[src/rtl/sbus_arb_pkg.sv]
// Shared types and helpers for the sbus_arb shared-bus arbiter.
package sbus_arb_pkg;

  typedef enum logic {
    IDLE = 1'b0,
    BUSY = 1'b1
  } arb_state_t;

  localparam int SBUS_ARB_MAX_MST = 8;

  // Width of a master index; a single master still needs a 1-bit field.
  function automatic int idx_w(input int n);
    return (n > 1) ? $clog2(n) : 1;
  endfunction

  // (a + b) mod n for a, b already in 0..n-1, without a divider.
  function automatic int wrap_add(input int a, input int b, input int n);
    int s;
    s = a + b;
    return (s >= n) ? s - n : s;
  endfunction

endpackage

[src/rtl/sbus_arb_rr_pick.sv]
// Combinational rotating-priority picker: first requester at or after ptr, wrapping.
module rr_pick
  import sbus_arb_pkg::*;
#(
  parameter int N_MST = 2,
  parameter int IW    = idx_w(N_MST)
) (
  input  logic [N_MST-1:0] req,
  input  logic [IW-1:0]    ptr,
  output logic [IW-1:0]    idx,
  output logic             any
);

  always_comb begin
    // NOTE: every output gets a default before the search loop so no path leaves it unassigned (no latch).
    idx = '0;
    any = 1'b0;
    for (int k = 0; k < N_MST; k++) begin
      if (!any && req[wrap_add(int'(ptr), k, N_MST)]) begin
        any = 1'b1;
        idx = IW'(wrap_add(int'(ptr), k, N_MST));
      end
    end
  end

endmodule

[src/rtl/sbus_arb.sv]
// N-master to single-slave bus arbiter with registered downstream request.
// Define SBUS_ARB_FIXED_PRIO_EN for fixed lowest-index priority instead of round-robin.
module sbus_arb
  import sbus_arb_pkg::*;
#(
  parameter int N_MST = 2,
  parameter int AW    = 32,
  parameter int DW    = 32
) (
  input  logic                  clk,
  input  logic                  rst,
  input  logic [N_MST-1:0]      m_req,
  input  logic [N_MST-1:0]      m_we,
  input  logic [N_MST*AW-1:0]   m_addr,
  input  logic [N_MST*DW-1:0]   m_wdat,
  input  logic [N_MST*DW/8-1:0] m_wsel,
  output logic [N_MST-1:0]      m_ack,
  output logic [DW-1:0]         m_rdat,
  output logic                  s_req,
  output logic                  s_we,
  output logic [AW-1:0]         s_addr,
  output logic [DW-1:0]         s_wdat,
  output logic [DW/8-1:0]       s_wsel,
  input  logic                  s_ack,
  input  logic [DW-1:0]         s_rdat
);

  localparam int IW = idx_w(N_MST);
  localparam int SW = DW / 8;

  if (N_MST < 1 || N_MST > SBUS_ARB_MAX_MST) begin : g_bad_n_mst
    $error("sbus_arb: N_MST out of range 1..%0d", SBUS_ARB_MAX_MST);
  end

  arb_state_t    state, state_next;
  logic [IW-1:0] owner;
  logic [IW-1:0] search_base;
  logic [IW-1:0] pick_idx;
  logic          pick_any;
  logic          done;

  assign done = (state == BUSY) && s_ack;

`ifdef SBUS_ARB_FIXED_PRIO_EN
  // Searching from index 0 every time is exactly lowest-index-wins.
  assign search_base = '0;
`else
  always_ff @(posedge clk) begin
    if (rst) begin
      search_base <= '0;
    end else if (done) begin
      search_base <= IW'(wrap_add(int'(owner), 1, N_MST));
    end
  end
`endif

  rr_pick #(
    .N_MST(N_MST),
    .IW   (IW)
  ) u_pick (
    .req(m_req),
    .ptr(search_base),
    .idx(pick_idx),
    .any(pick_any)
  );

  always_ff @(posedge clk) begin
    if (rst) begin
      state <= IDLE;
    end else begin
      state <= state_next;
    end
  end

  always_comb begin
    state_next = state;
    case (state)
      IDLE:    if (pick_any) state_next = BUSY;
      BUSY:    if (s_ack)    state_next = IDLE;
      default: state_next = IDLE;
    endcase
  end

  // NOTE: registered state uses non-blocking assignments so every flop samples pre-edge values.
  always_ff @(posedge clk) begin
    if (rst) begin
      owner  <= '0;
      s_req  <= 1'b0;
      s_we   <= 1'b0;
      s_addr <= '0;
      s_wdat <= '0;
      s_wsel <= '0;
    end else if (state == IDLE && pick_any) begin
      owner  <= pick_idx;
      s_req  <= 1'b1;
      s_we   <= m_we[pick_idx];
      s_addr <= m_addr[int'(pick_idx)*AW +: AW];
      s_wdat <= m_wdat[int'(pick_idx)*DW +: DW];
      s_wsel <= m_wsel[int'(pick_idx)*SW +: SW];
    end else if (done) begin
      s_req <= 1'b0;
    end
  end

  // Ack is combinational from s_ack so a zero-wait slave completes in one cycle.
  always_comb begin
    m_ack = '0;
    if (!rst && done) m_ack = N_MST'(1) << owner;
  end

  assign m_rdat = s_rdat;

endmodule

[config.mk]
export PLATFORM = asap7
export DESIGN_NAME = sbus_arb
export DESIGN_NICKNAME = d
export VERILOG_FILES = /design/src/rtl/sbus_arb_pkg.sv /design/src/rtl/sbus_arb_rr_pick.sv /design/src/rtl/sbus_arb.sv
export SDC_FILE = /design/constraint.sdc
export NUM_CORES = 1
export LEC_CHECK = 0
export BUFFER_PORTS_ARGS = -buffer_cell BUFx2_ASAP7_75t_R
export CAP_MARGIN = 10
export CORE_MARGIN = 0.75
export CORE_UTILIZATION = 40
export CORNER = TC
export DETAILED_ROUTE_END_ITERATION = 6
export GPL_TIMING_DRIVEN = 0
export PLACE_DENSITY = 0.72
export SLEW_MARGIN = 20
export SYNTH_ARGS = -nofsm -noshare
export SYNTH_HDL_FRONTEND = slang
export SYNTH_SLANG_ARGS = --single-unit
[constraint.sdc]
# times in ps, capacitances in fF
create_clock -name clk -period 315 [get_ports clk]
set_input_delay 94.5 -clock clk [delete_from_list [all_inputs] [get_ports clk]]
set_output_delay 94.5 -clock clk [all_outputs]
set_load 0.5 [all_outputs]
==> results of run 1 <==
==> synthesized netlist by cell type <==
| library cell | instances | area (µm²) |
|---|---|---|
| BUFx2_ASAP7_75t_R | 70 | 5.10 |
| AO32x1_ASAP7_75t_R | 1 | 0.117 |
| BUFx6f_ASAP7_75t_R | 10 | 1.46 |
| DFFHQNx1_ASAP7_75t_R | 73 | 21.3 |
| AO21x1_ASAP7_75t_R | 70 | 6.12 |
| OA21x2_ASAP7_75t_R | 208 | 21.2 |
| OR3x1_ASAP7_75t_R | 1 | 0.0875 |
| OAI21x1_ASAP7_75t_R | 2 | 0.233 |
| AND4x1_ASAP7_75t_R | 1 | 0.102 |
| NOR2x1_ASAP7_75t_R | 1 | 0.0875 |
| BUFx4f_ASAP7_75t_R | 1 | 0.117 |
| INVx3_ASAP7_75t_R | 1 | 0.0729 |
| INVx1_ASAP7_75t_R | 75 | 3.28 |
| AOI21x1_ASAP7_75t_R | 2 | 0.233 |
| OR4x1_ASAP7_75t_R | 1 | 0.102 |
| AND3x1_ASAP7_75t_R | 1 | 0.0875 |
| AND2x4_ASAP7_75t_R | 1 | 0.146 |
| NAND2x1_ASAP7_75t_R | 1 | 0.0875 |
| AND2x2_ASAP7_75t_R | 70 | 6.12 |
| BUFx3_ASAP7_75t_R | 2 | 0.175 |
==> final cells by class <==
class,instances,area share
plain buffers,82,0.0765
clock buffers,15,0.0188
flip-flops and latches,73,0.240
repair buffers,246,0.202
inverters,76,0.0380
well taps,94,0.0309
multi-input cells,360,0.392
clock inverters,1,0.000823
==> cell families (layout without fill, tap and decap cells) <==
group,after synthesis,after routing
compound gates,283,283
buf+inv,159,420
flops,73,73
simple gates,77,77
==> flip-flops by register name, indices dropped and copies added (netlist names) <==
name and flops:
s_addr 32, s_wdat 32, s_wsel 4, owner 1, s_req 1, s_we 1, search_base 1, state 1
==> metal layers <==
layer | global-route usage | wire (µm)
M4 | 0.0409 | 186
M2 | 0.216 | 671
M3 | 0.181 | 736
M6 | 0 | 1
M5 | 0.0523 | 127
M7 | 0 | 0
==> power groups by stage <==
stage,sequential (mW),combinational (mW),clock [mW]
5_1_grt,0.318,0.291,0.202
3_5_place_dp,0.327,0.278,0
6_report,0.317,0.278,0.191
2_1_floorplan,0.327,0.193,0
4_1_cts,0.317,0.279,0.193
3_3_place_gp,0.327,0.279,0
==> through the flow <==
step	power (mW)	setup TNS (ps)
3_3_place_gp	0.606	-32.2
2_1_floorplan	0.520	0
6_report	0.785	0
4_1_cts	0.789	0
3_5_place_dp	0.606	-33.9
5_1_grt	0.811	0
==> repair_timing <==
action | in CTS | in global routing
setup buffers | 0 | 0
resized for setup | 1 | 0
setup endpoints to repair | 1 | 0
==> worst min-delay path by stage <==
stage | startpoint | to | slack, ps | cells past startpoint
2_1_floorplan | s_req$_SDFFE_PP0P_ | s_req$_SDFFE_PP0P_ | 52 | 1
3_3_place_gp | s_req$_SDFFE_PP0P_ | s_req$_SDFFE_PP0P_ | 53 | 1
3_5_place_dp | s_req$_SDFFE_PP0P_ | s_req$_SDFFE_PP0P_ | 54 | 1
4_1_cts | s_req$_SDFFE_PP0P_ | s_req$_SDFFE_PP0P_ | 54 | 1
5_1_grt | s_req$_SDFFE_PP0P_ | s_req$_SDFFE_PP0P_ | 56 | 1
6_report | s_req$_SDFFE_PP0P_ | s_req$_SDFFE_PP0P_ | 55 | 1
==> impl.org, run 1 <==
** Die
- Row count :: 47
- Ports placed on the boundary :: 279
- In this run the vertical extent of the chip is 14.4 µm.
- Horiz. Die Dim :: 14.4 µm
- The total area inside the core boundary comes to 163 µm².
- Die ar. :: 206 µm²
- Initial Util :: 0.406

** Synth
- Of the total synthesized cell area, the portion taken by XOR and XNOR cells is 0.
- Synthesized netlist net count :: 767
- Fraction of the mapped netlist area in compound gates :: 0.422
- Of the total synthesized cell area, the portion taken by AND, OR, NAND and NOR gates is 0.103.
- Number of synthesis warnings :: 1
- After synthesis, the largest family of logic cells by area is compound AO/OA/AOI/OAI gates.
- Number of synthesized register bits :: 73
- Each instance of the synthesized netlist takes up on average 0.112 µm².
- Gate count after technology mapping :: 592
- Of the total synthesized cell area, the portion taken by full adders, half adders and majority gates is 0.
- The cell area that synthesis handed to floorplanning was 66.3 µm².
- Synthesis instantiated 20 different standard cells from the library.
- Portion of the post-synthesis area used by sequential elements :: 0.321

** STA
- Worst Setup Slack, final :: 13.4 ps
- For the pin with the worst max-slew slack, the measured transition is 106 ps.
- The final number of hold-violating endpoints was 0.
- The final max-slew violation count came to 0.
- Derived from the worst setup path, the maximum achievable clock frequency is 3320 MHz.
- Setup repair after global routing missed its margin :: no
- Setup violations remaining at the end of the flow were counted as 0.
- Headroom to the max-slew limit :: 0.670
- Across all hold checks on the routed design, the worst slack comes to 54.7 ps.
- Period utilisation layout :: 0.957
- On the final layout, the worst clock skew is 2.73 ps.
- Final critical-path required period :: 302 ps

** Global route
- In the global route stage, overall resource usage came out at 0.0994.
- Global routing finished with a remaining overflow of 0.
- The first global-routing pass estimated 2660 µm of wire.
- Via count of the first global-routing pass :: 5733
- Entering global routing, the biggest net connects 19 pins.

** Hold path
- Worst hold path type :: flop to flop

** Pwr
- In this run the static leakage power is 79.4 nW.
- The share of total power dissipated in combinational logic is 0.354.
- Sw Share :: 0.272
- Switch Pwr :: 214 µW
- Power spread over the standard cell area amounts to 8860 nW/µm².
- Seq pwr share :: 0.403
- Internal power of the cells :: 571 µW
- The share of total power dissipated in the clock network is 0.243.
- VDD sags by at most 2300 µV.

** Setup path
- In this run the register-to-register setup slack is 92 ps.
- The worst register-to-register path has a depth of 5.
- The largest single stage delay on the critical path is 37 ps.
- On the critical path the largest part of the delay comes from buffers and inverters.
- Setup crit start :: rst
- Levels on crit path :: 4
- The critical path is of the primary input to output port type.
- Along the worst path, the maximum fanout reaches 18.
- STA classifies the critical path startpoint as a primary input.
- Data on the critical path arrives at its endpoint at 207 ps.
- The signal on the critical path passes through BUFx2, INVx2, AND4x1, BUFx2.
- For the worst setup path, the data required time is 221 ps.
- Launching point of the worst reg2reg path :: search_base$_SDFFE_PP0P_
- Worst Setup End Kind :: output port
- The number of buffers and inverters on the critical path is 3.
- In this run the critical register-to-register path is captured at s_wdat[7]$_SDFFE_PP0P_.
- The slowest stage of the critical path is the AND4x1_ASAP7_75t_R cell.
- Critical path's most frequent cell :: BUFx2_ASAP7_75t_R
- Termination of the worst setup path :: m_ack[0]

** Drt
- Average wire per standard cell :: 1.82 µm
- The routed layout has 5866 vias.
- Post-detailed-route count of antenna-violating nets :: 0
- Routed via count divided by cell count :: 6.19
- Number of detailed-route iterations in the first pass :: 3
- After detailed routing, the number of remaining DRC violations is 0.
- Sum of routed wire length over all layers :: 1720 µm
- DRC marker count from the first detailed-route iteration :: 79

** Finish
- Diode count :: 0
- Filler cell count :: 928
- For this run, the number of standard cells in the final layout without fillers is 947.
- For this run, the share of the core covered by cells in the final layout is 0.543.
- Leading cell type in the layout, fill and taps excluded :: BUFx2_ASAP7_75t_R
- In the final layout, the share of cells above drive strength 1 is 0.733.
- Combined area of the multi-input logic cells :: 34.8 µm²
- Register Area :: 21.3 µm²
- In the layout the commonest cells are BUFx2_ASAP7_75t_R (318), OA21x2_ASAP7_75t_R (208), INVx1_ASAP7_75t_R (74).
- Area growth, synth to finish :: 33.7%
- Post-layout nets :: 1023
- Final instance area :: 88.6 µm²

** Clock network
- Clock transition at the registers of the reported paths :: 21 ps
- Clock latency on the worst-skew pair, taken at its later pin, is 62 ps.
- Maximum level of the CTS H-tree :: 3
- CTS tree :: done
- The clock drives 73 sinks.
- TritonCTS Buffers :: 9
- The clock passes through at most 2 buffers.
- Number of hold-repair buffers added at the cts stage :: 0
- Cell at the root of the clock tree :: BUFx4_ASAP7_75t_R

** Placement
- Worst setup timing slack at the placement stage :: -33.9 ps
- The placed instances occupy a cell area of 86.9 µm².
- Post-DP HPWL :: 1320 µm
- Count of buffers inserted at the top-level ports :: 246
- Final Wtd Congestion :: 0.559
- Counting tap cells, the placed design contains a total of 932 instances.

** Status
- The flow ran to the end, and the final reports show no timing, DRC or antenna violations.

** Flow run
- Max-cap check violation count :: 0
(Power assumes the default switching activity.)
==> run 2: changes to the inputs <==
--- a/config.mk
+++ b/config.mk
@@ -5,14 +5,13 @@
 export SDC_FILE = /design/constraint.sdc
 export NUM_CORES = 1
 export LEC_CHECK = 0
-export BUFFER_PORTS_ARGS = -buffer_cell BUFx2_ASAP7_75t_R
 export CAP_MARGIN = 10
 export CORE_MARGIN = 0.75
 export CORE_UTILIZATION = 40
 export CORNER = TC
 export DETAILED_ROUTE_END_ITERATION = 6
+export DONT_BUFFER_PORTS = 1
 export GPL_TIMING_DRIVEN = 0
-export PLACE_DENSITY = 0.72
 export SLEW_MARGIN = 20
 export SYNTH_ARGS = -nofsm -noshare
 export SYNTH_HDL_FRONTEND = slang
==> impl.org, run 2 (synthesized netlist as in run 1, its figures left out) <==
** Status
- Outcome :: complete, no violations

** Drt
- Post-detailed-route count of antenna-violating nets :: 0
- DRC marker count from the first detailed-route iteration :: 119
- Number of detailed-route iterations in the first pass :: 4
- The final layout contains routed wiring with a total length of 1680 µm.
- For this block, the via count after detailed routing is 5055.
- After detailed routing, the wire length on M2 is 599 µm.
- The routed design uses 238 µm of M4 wire.
- Dividing the detail-routed wire length by the instance count gives 2.39 µm.
- Dividing the detail-routed via count by the number of cells gives 7.20.
- In the routed design, unresolved DRC markers number 0.
- M3 WL post-DR :: 691 µm

** Setup path
- Worst reg2reg path endpoint :: s_wdat[8]$_SDFFE_PP0P_
- Across all register-to-register paths, the minimum setup slack is 88 ps.
- At the worst endpoint, the required time is 221 ps.
- Launching point of the worst reg2reg path :: state$_SDFF_PP0_
- The worst register-to-register path has a depth of 6.
- In this run the worst path has a maximum fanout of 10.
- For the worst setup path, the data arrival time is 209 ps.
- Worst Setup End Kind :: output port
- Setup Crit Path Kind :: primary input to output port
- The worst setup path is launched from a primary input.

** Clock network
- TritonCTS built the clock tree.
- Clock transition at the registers of the reported paths :: 24 ps
- Buffers added to address setup during post-CTS repair amount to 0.
- Number of hold-repair buffers added at the cts stage :: 0
- The later pin in the worst-skew pair is clocked with a latency of 64 ps.
- Buffers from clock root to sink, at most :: 2
- The tree is rooted in a BUFx4_ASAP7_75t_R.
- Sink count of the clock tree :: 73
- The H-tree generated during clock tree synthesis spans 3 levels.
- TritonCTS Buffers :: 9

** Global route
- Entering global routing, the biggest net connects 13 pins.
- Sum of overflow across all layers after global routing :: 0
- Across every metal layer, demand over resource in global routing totals 0.0963.
- Via count of the first global-routing pass :: 5034
- The first global-routing pass estimated 2520 µm of wire.

** Die
- The total area inside the core boundary comes to 163 µm².
- Ports placed on the boundary :: 279
- Die ar. :: 206 µm²
- Vertical die dimension :: 14.4 µm
- Measured along the x axis, the die boundary spans 14.4 µm.
- The initialized floorplan defines 47 standard-cell rows.
- Initial Util :: 0.406

** Pwr
- Part of the total power dissipated in the clock network :: 0.274
- Sw Share :: 0.277
- Seq pwr share :: 0.433
- In this run the power spent charging and discharging nets is 203 µW.
- VDD sags by at most 2200 µV.
- Total power divided by cell area :: 10300 nW/µm²
- The internal portion of the total power is 529 µW.
- Static Leak :: 61.4 nW
- The share of total power dissipated in combinational logic is 0.294.

** STA
- Total Neg Setup Slack :: 0 ps
- Max Clock Freq :: 3290 MHz
- For the final database, setup skew stands at 4.42 ps.
- For the pin with the worst max-slew slack, the measured transition is 107 ps.
- Headroom to the max-slew limit came out at 0.664.
- Final hold analysis gives a worst-case slack of 33.7 ps.
- Dividing the final minimum period by the clock period gives 0.964.
- Setup repair after global routing missed its margin :: no
- The final number of hold-violating endpoints came to 0.
- The routed design could run at a clock period as short as 304 ps.
- Setup violations remaining at the end of the flow were counted as 0.
- The final max-slew violation count was 0.

** Hold path
- Worst hold path type :: primary input to flop
- The startpoint identified for the worst hold timing path is m_req[0].
- Worst Hold Path Cells :: 2
- For hold timing, the worst endpoint is state$_SDFF_PP0_.

** Flow run
- Across the run, the number of max-cap violations was 0.

** Finish
- The area growth from synthesis to layout is 6.98%.
- After the flow finishes, the layout carries non-filler instances totaling 702.
- Fraction of final layout cells sized beyond drive strength 1 :: 0.623
- The net count of the finished layout is 778.
- Highest-count cells in the layout ignoring fill and taps :: OA21x2_ASAP7_75t_R (208), INVx1_ASAP7_75t_R (75), DFFHQNx1_ASAP7_75t_R (73)
- The finished cells cover 70.9 µm².
- Largest registers :: s_addr: 32 flops, s_wdat: 32 flops, s_wsel: 4 flops
- Leaving out fill and tap cells, the most frequent cell in the layout is OA21x2_ASAP7_75t_R.
- Diode count :: 0

** Placement
- Routability-driven placement finished with a final weighted congestion of 0.582.
- Summing all placed instances gives a cell area of 69.0 µm².
- Cell count after placement :: 686
- Count of buffers inserted at the top-level ports :: 0
- Post-DP HPWL :: 1290 µm
## run 2: cell count changes in the layout (fill, tap and decap cells not counted), sizes merged
cell,delta
INV,+2
BUF,-247
## run 2: power by group through the flow
stage | Clock, mW | Combinational [mW] | Sequential [mW]
after floorplan | 0 | 0.193 | 0.327
after global placement | 0 | 0.214 | 0.328
after detailed placement | 0 | 0.215 | 0.328
after CTS | 0.204 | 0.216 | 0.317
after global routing | 0.213 | 0.225 | 0.318
final | 0.200 | 0.215 | 0.316
## run 2: cell type report
type                            count  area (µm²)
Buffer                             83        6.87
Clock buffer                       13        1.62
Clock inverter                      3       0.248
Fill cell                         878        92.2
Inverter                           76        3.35
Multi-Input combinational cell    360        34.8
Sequential cell                    73        21.3
Tap cell                           94        2.74
## run 2: worst max-delay path: stages
cell and delay [ps]:
INVx1_ASAP7_75t_R 34, BUFx3_ASAP7_75t_R 40, AND4x1_ASAP7_75t_R 39
## run 2: how the worst max path moves through the flow
stage               slack (ps)  cells past startpoint  start       end
finish                      11                      3    rst  m_ack[0]
global route                 4                      3    rst  m_ack[0]
CTS                        0.9                      3    rst  m_ack[0]
detailed placement           1                      3    rst  m_ack[0]
global placement             3                      3    rst  m_ack[0]
floorplan                   34                      3    rst  m_ack[0]
## run 2: metrics by stage
step,total power [mW],setup slack (ps),utilization
2_1_floorplan,0.520,34.5,-
3_3_place_gp,0.542,3.38,0.423
3_5_place_dp,0.543,1.14,0.423
4_1_cts,0.736,0.929,0.434
5_1_grt,0.756,4.27,0.435
6_report,0.732,11.3,0.435
## run 2: per-layer routing
metal  track usage  part of all wire  vias to the layer above
M5          0.0527             0.089                        0
M3           0.166              0.41                      436
M4          0.0598              0.14                      163
M6               0                 0                        0
M7               0                 0                        -
M2           0.200              0.36                     2523
M1               -                 -                     1933
## run 2: what timing repair did
action / CTS / global route
hold endpoints to repair: 0 / 0
endpoints found under the setup margin: 0 / 1
gates resized for setup: 0 / 1
==> run 3: changes to the inputs <==
--- a/config.mk
+++ b/config.mk
@@ -5,6 +5,7 @@
 export SDC_FILE = /design/constraint.sdc
 export NUM_CORES = 1
 export LEC_CHECK = 0
+export ABC_AREA = 1
 export CAP_MARGIN = 10
 export CORE_MARGIN = 0.75
 export CORE_UTILIZATION = 40
==> impl.org, run 3 <==
** Setup path
- STA classifies the critical path endpoint as an output port.
- Arrival time at the worst endpoint :: 205 ps
- The worst setup path is of the flop to output port kind.
- CP Launch Type :: flop
- The startpoint identified for the worst register-to-register timing path is state$_SDFF_PP0_.
- The worst register-to-register path has a setup slack of 84 ps.
- CP required :: 221 ps
- CP max FO :: 3
- The endpoint identified for the worst register-to-register timing path is s_wdat[31]$_SDFFE_PP0P_.
- R2R cell count :: 6

** Placement
- Prior to clock tree synthesis, the placed netlist has a worst setup slack of -18.7 ps.
- Buffers placed on the I/O ports in this run total 0.
- Final Wtd Congestion :: 0.558
- The placed instances occupy a cell area of 64.3 µm².
- Post-DP HPWL :: 1150 µm

** Finish
- Highest-count cells in the layout ignoring fill and taps :: AOI21x1_ASAP7_75t_R (141), INVx1_ASAP7_75t_R (75), NAND2x1_ASAP7_75t_R (75)
- Fraction of final layout cells sized beyond drive strength 1 :: 0.167
- Summing all non-filler instances in the final layout gives an area of 66.3 µm².
- Leading cell type in the layout, fill and taps excluded :: AOI21x1_ASAP7_75t_R
- Diode count :: 0
- Filler cell count :: 787
- Area growth, synth to finish :: 7.45%
- Largest registers :: s_addr: 32 flops, s_wdat: 32 flops, s_wsel: 4 flops
- Combined area of the multi-input logic cells :: 31.9 µm²
- Registers take 21.3 µm².
- Measured on the finished design, the core utilization comes to 0.441.
- After the last flow step, the layout net total stands at 698.

** Pwr
- Static Leak :: 47.0 nW
- Total power divided by cell area :: 10200 nW/µm²
- VDD sags by at most 2420 µV.

** Synth
- Fraction of registers with async set/reset :: 0
- Yosys attributes the largest share of cell area to DFFHQNx1_ASAP7_75t_R (35%), AOI21x1_ASAP7_75t_R (27%), OAI21x1_ASAP7_75t_R (13%).
- Synthesized netlist net count :: 685
- Among all cell types in the netlist, the one instantiated most often is AOI21x1_ASAP7_75t_R.
- Each instance of the synthesized netlist takes up on average 0.121 µm².
- In this run the cell area of the synthesized design comes to 61.7 µm².
- Number of library cell types mapped by synthesis :: 13
- Gate count after technology mapping :: 510
- Cell type contributing the most total cell area after synthesis :: DFFHQNx1_ASAP7_75t_R
- Most frequent cells after synthesis :: AOI21x1_ASAP7_75t_R (141), INVx1_ASAP7_75t_R (76), NAND2x1_ASAP7_75t_R (75)
- The share of synthesized area in the top cell type comes to 0.345.
- Number of synthesized register bits :: 73
- Among all flip-flop cells after synthesis, the most frequent one is DFFHQNx1_ASAP7_75t_R.
- For this run, the register share of the synthesized area comes to 0.345.
- For this run, the number of Yosys warnings is 1.

** Drt
- Post-detailed-route count of antenna-violating nets :: 0
- Before antenna repair, the detailed router went through 4 iterations.
- After detailed routing, the number of remaining DRC violations is 0.
- DRC marker count from the first detailed-route iteration :: 62
- Detailed-route via count :: 4305
- Sum of routed wire length over all layers :: 1440 µm
- Routed via count divided by cell count :: 6.98
- Dividing the detail-routed wire length by the instance count gives 2.34 µm.

** STA
- Final Hold Fails :: 0
- Between clock sinks in the finished design, the worst skew comes to 3.55 ps.
- The worst pin sits at a relative slew slack of 0.758.
- The routed design could run at a clock period as short as 299 ps.
- Based on the critical path, the design can be clocked at up to 3340 MHz.
- Setup repair after global routing left no endpoint under its margin.
- Total Neg Setup Slack :: 0 ps
- At the pin with the least slew margin, the transition time is 77.4 ps.
- In the finished design, the share of the clock period the worst path needs comes to 0.950.
- Setup violations remaining at the end of the flow were counted as 0.
- Final-report max-slew violation count :: 0
- In the post-route analysis, the smallest setup slack over all paths is 15.7 ps.

** Die
- Ports placed on the boundary :: 279
- Row count :: 45
- The region available for standard cell placement spans 150 µm².
- Vertical die dimension :: 13.9 µm
- Measured along the x axis, the die boundary spans 13.9 µm.
- Die ar. :: 194 µm²
- Initial Util :: 0.410

** Clock network
- CTS saw 73 sinks.
- Counting along the longest clock path gives a buffer depth of 2.
- Number of hold-repair buffers added at the cts stage :: 0
- CTS tree :: done
- Clock tree synthesis inserted a total of 9 buffers.
- After clock tree synthesis, the clock-pin slew on the worst setup and hold paths is 23 ps.
- The tree is rooted in a BUFx4_ASAP7_75t_R.
- Clock latency reported for the late side of the worst-skew pair :: 63 ps
- The H-tree was split into 3 levels.

** Global route
- The via count of the first global-routing pass was 4336.
- For this run the aggregate overflow at the end of global routing stands at 0.
- First-pass GRT wire length :: 2210 µm
- For this run, the total global-route usage over all layers was measured as 0.0913.
- Largest net degree at the start of global routing :: 12

** Hold path
- Worst hold path endpoint :: owner$_SDFFE_PP0P_
- Worst hold path type :: primary input to flop
- Counting instances, the worst hold path has a depth of 1.
- Min-Delay Startpoint :: rst

** Flow run
- The tool flagged a number of max-cap violations equal to 0.

** Status
- The flow ran to the end, and the final reports show no timing, DRC or antenna violations.
==> run 3: layout make-up <==
cell class / count / share of cell area
Timing Repair Buffer: 2 / 0.00264
Buffer: 68 / 0.0788
Sequential cell: 73 / 0.321
Tap cell: 90 / 0.0396
Clock buffer: 14 / 0.0246
Clock inverter: 1 / 0.00110
Inverter: 76 / 0.0504
Multi-Input combinational cell: 293 / 0.482
==> run 3: kinds of logic (layout without fill, tap and decap cells) <==
| kind of cell | Yosys count | in the layout | share of synthesized area |
|---|---|---|---|
| buffers and inverters | 144 | 161 | 0.137 |
| AOI/OAI and AO/OA | 212 | 212 | 0.402 |
| DFF | 73 | 73 | 0.345 |
| and+or+nand+nor | 81 | 81 | 0.116 |
==> run 3: timing repair <==
action / 4_1_cts / 5_1_grt
resized for setup: 4 / 1
setup buffers: 1 / 1
setup endpoints to repair: 2 / 2
pin swaps: 0 / 1
==> run 3: critical path: stages, from the launching register on <==
cell,delay (ps)
DFFHQNx1_ASAP7_75t_R,61
INVx2_ASAP7_75t_R,14
NAND2x1_ASAP7_75t_R,16
INVx1_ASAP7_75t_R,12
NAND2x1_ASAP7_75t_R,22
NOR2x1_ASAP7_75t_R,16
==> run 3: how the worst max path moves through the flow <==
stage,to,depth (start not counted),slack [ps],from
detailed placement,m_ack[0],4,-19,rst
finish,m_ack[0],5,16,state$_SDFF_PP0_
global placement,m_ack[0],4,-18,rst
global route,m_ack[1],5,3,state$_SDFF_PP0_
floorplan,m_ack[0],4,13,rst
CTS,m_ack[0],4,7,rst
==> run 3: stage by stage <==
stage / std cells / hold slack (ps) / total power, mW
final: 617 / 20.7 / 0.677
after global routing: 617 / 15.2 / 0.703
after CTS: 616 / 18.1 / 0.684
after detailed placement: 600 / 55.1 / 0.499
after global placement: 600 / 53.9 / 0.497
after floorplan: 510 / 52.0 / 0.478
==> run 3: power by group <==
part	internal, mW	total [mW]	leakage (nW)	switching, mW
Clock	0.0937	0.190	2.11	0.0961
Combinational	0.0557	0.170	28.4	0.115
Sequential	0.309	0.317	16.6	0.00781
Total	0.458	0.677	47.0	0.219
==> run 3: metal layers <==
layer,GRT usage,wire length [µm],up-vias
M1,-,-,1628
M2,0.192,517,2114
M3,0.153,566,405
M4,0.0585,218,158
M5,0.0526,138,0
M6,0,0,0
M7,0,0,-
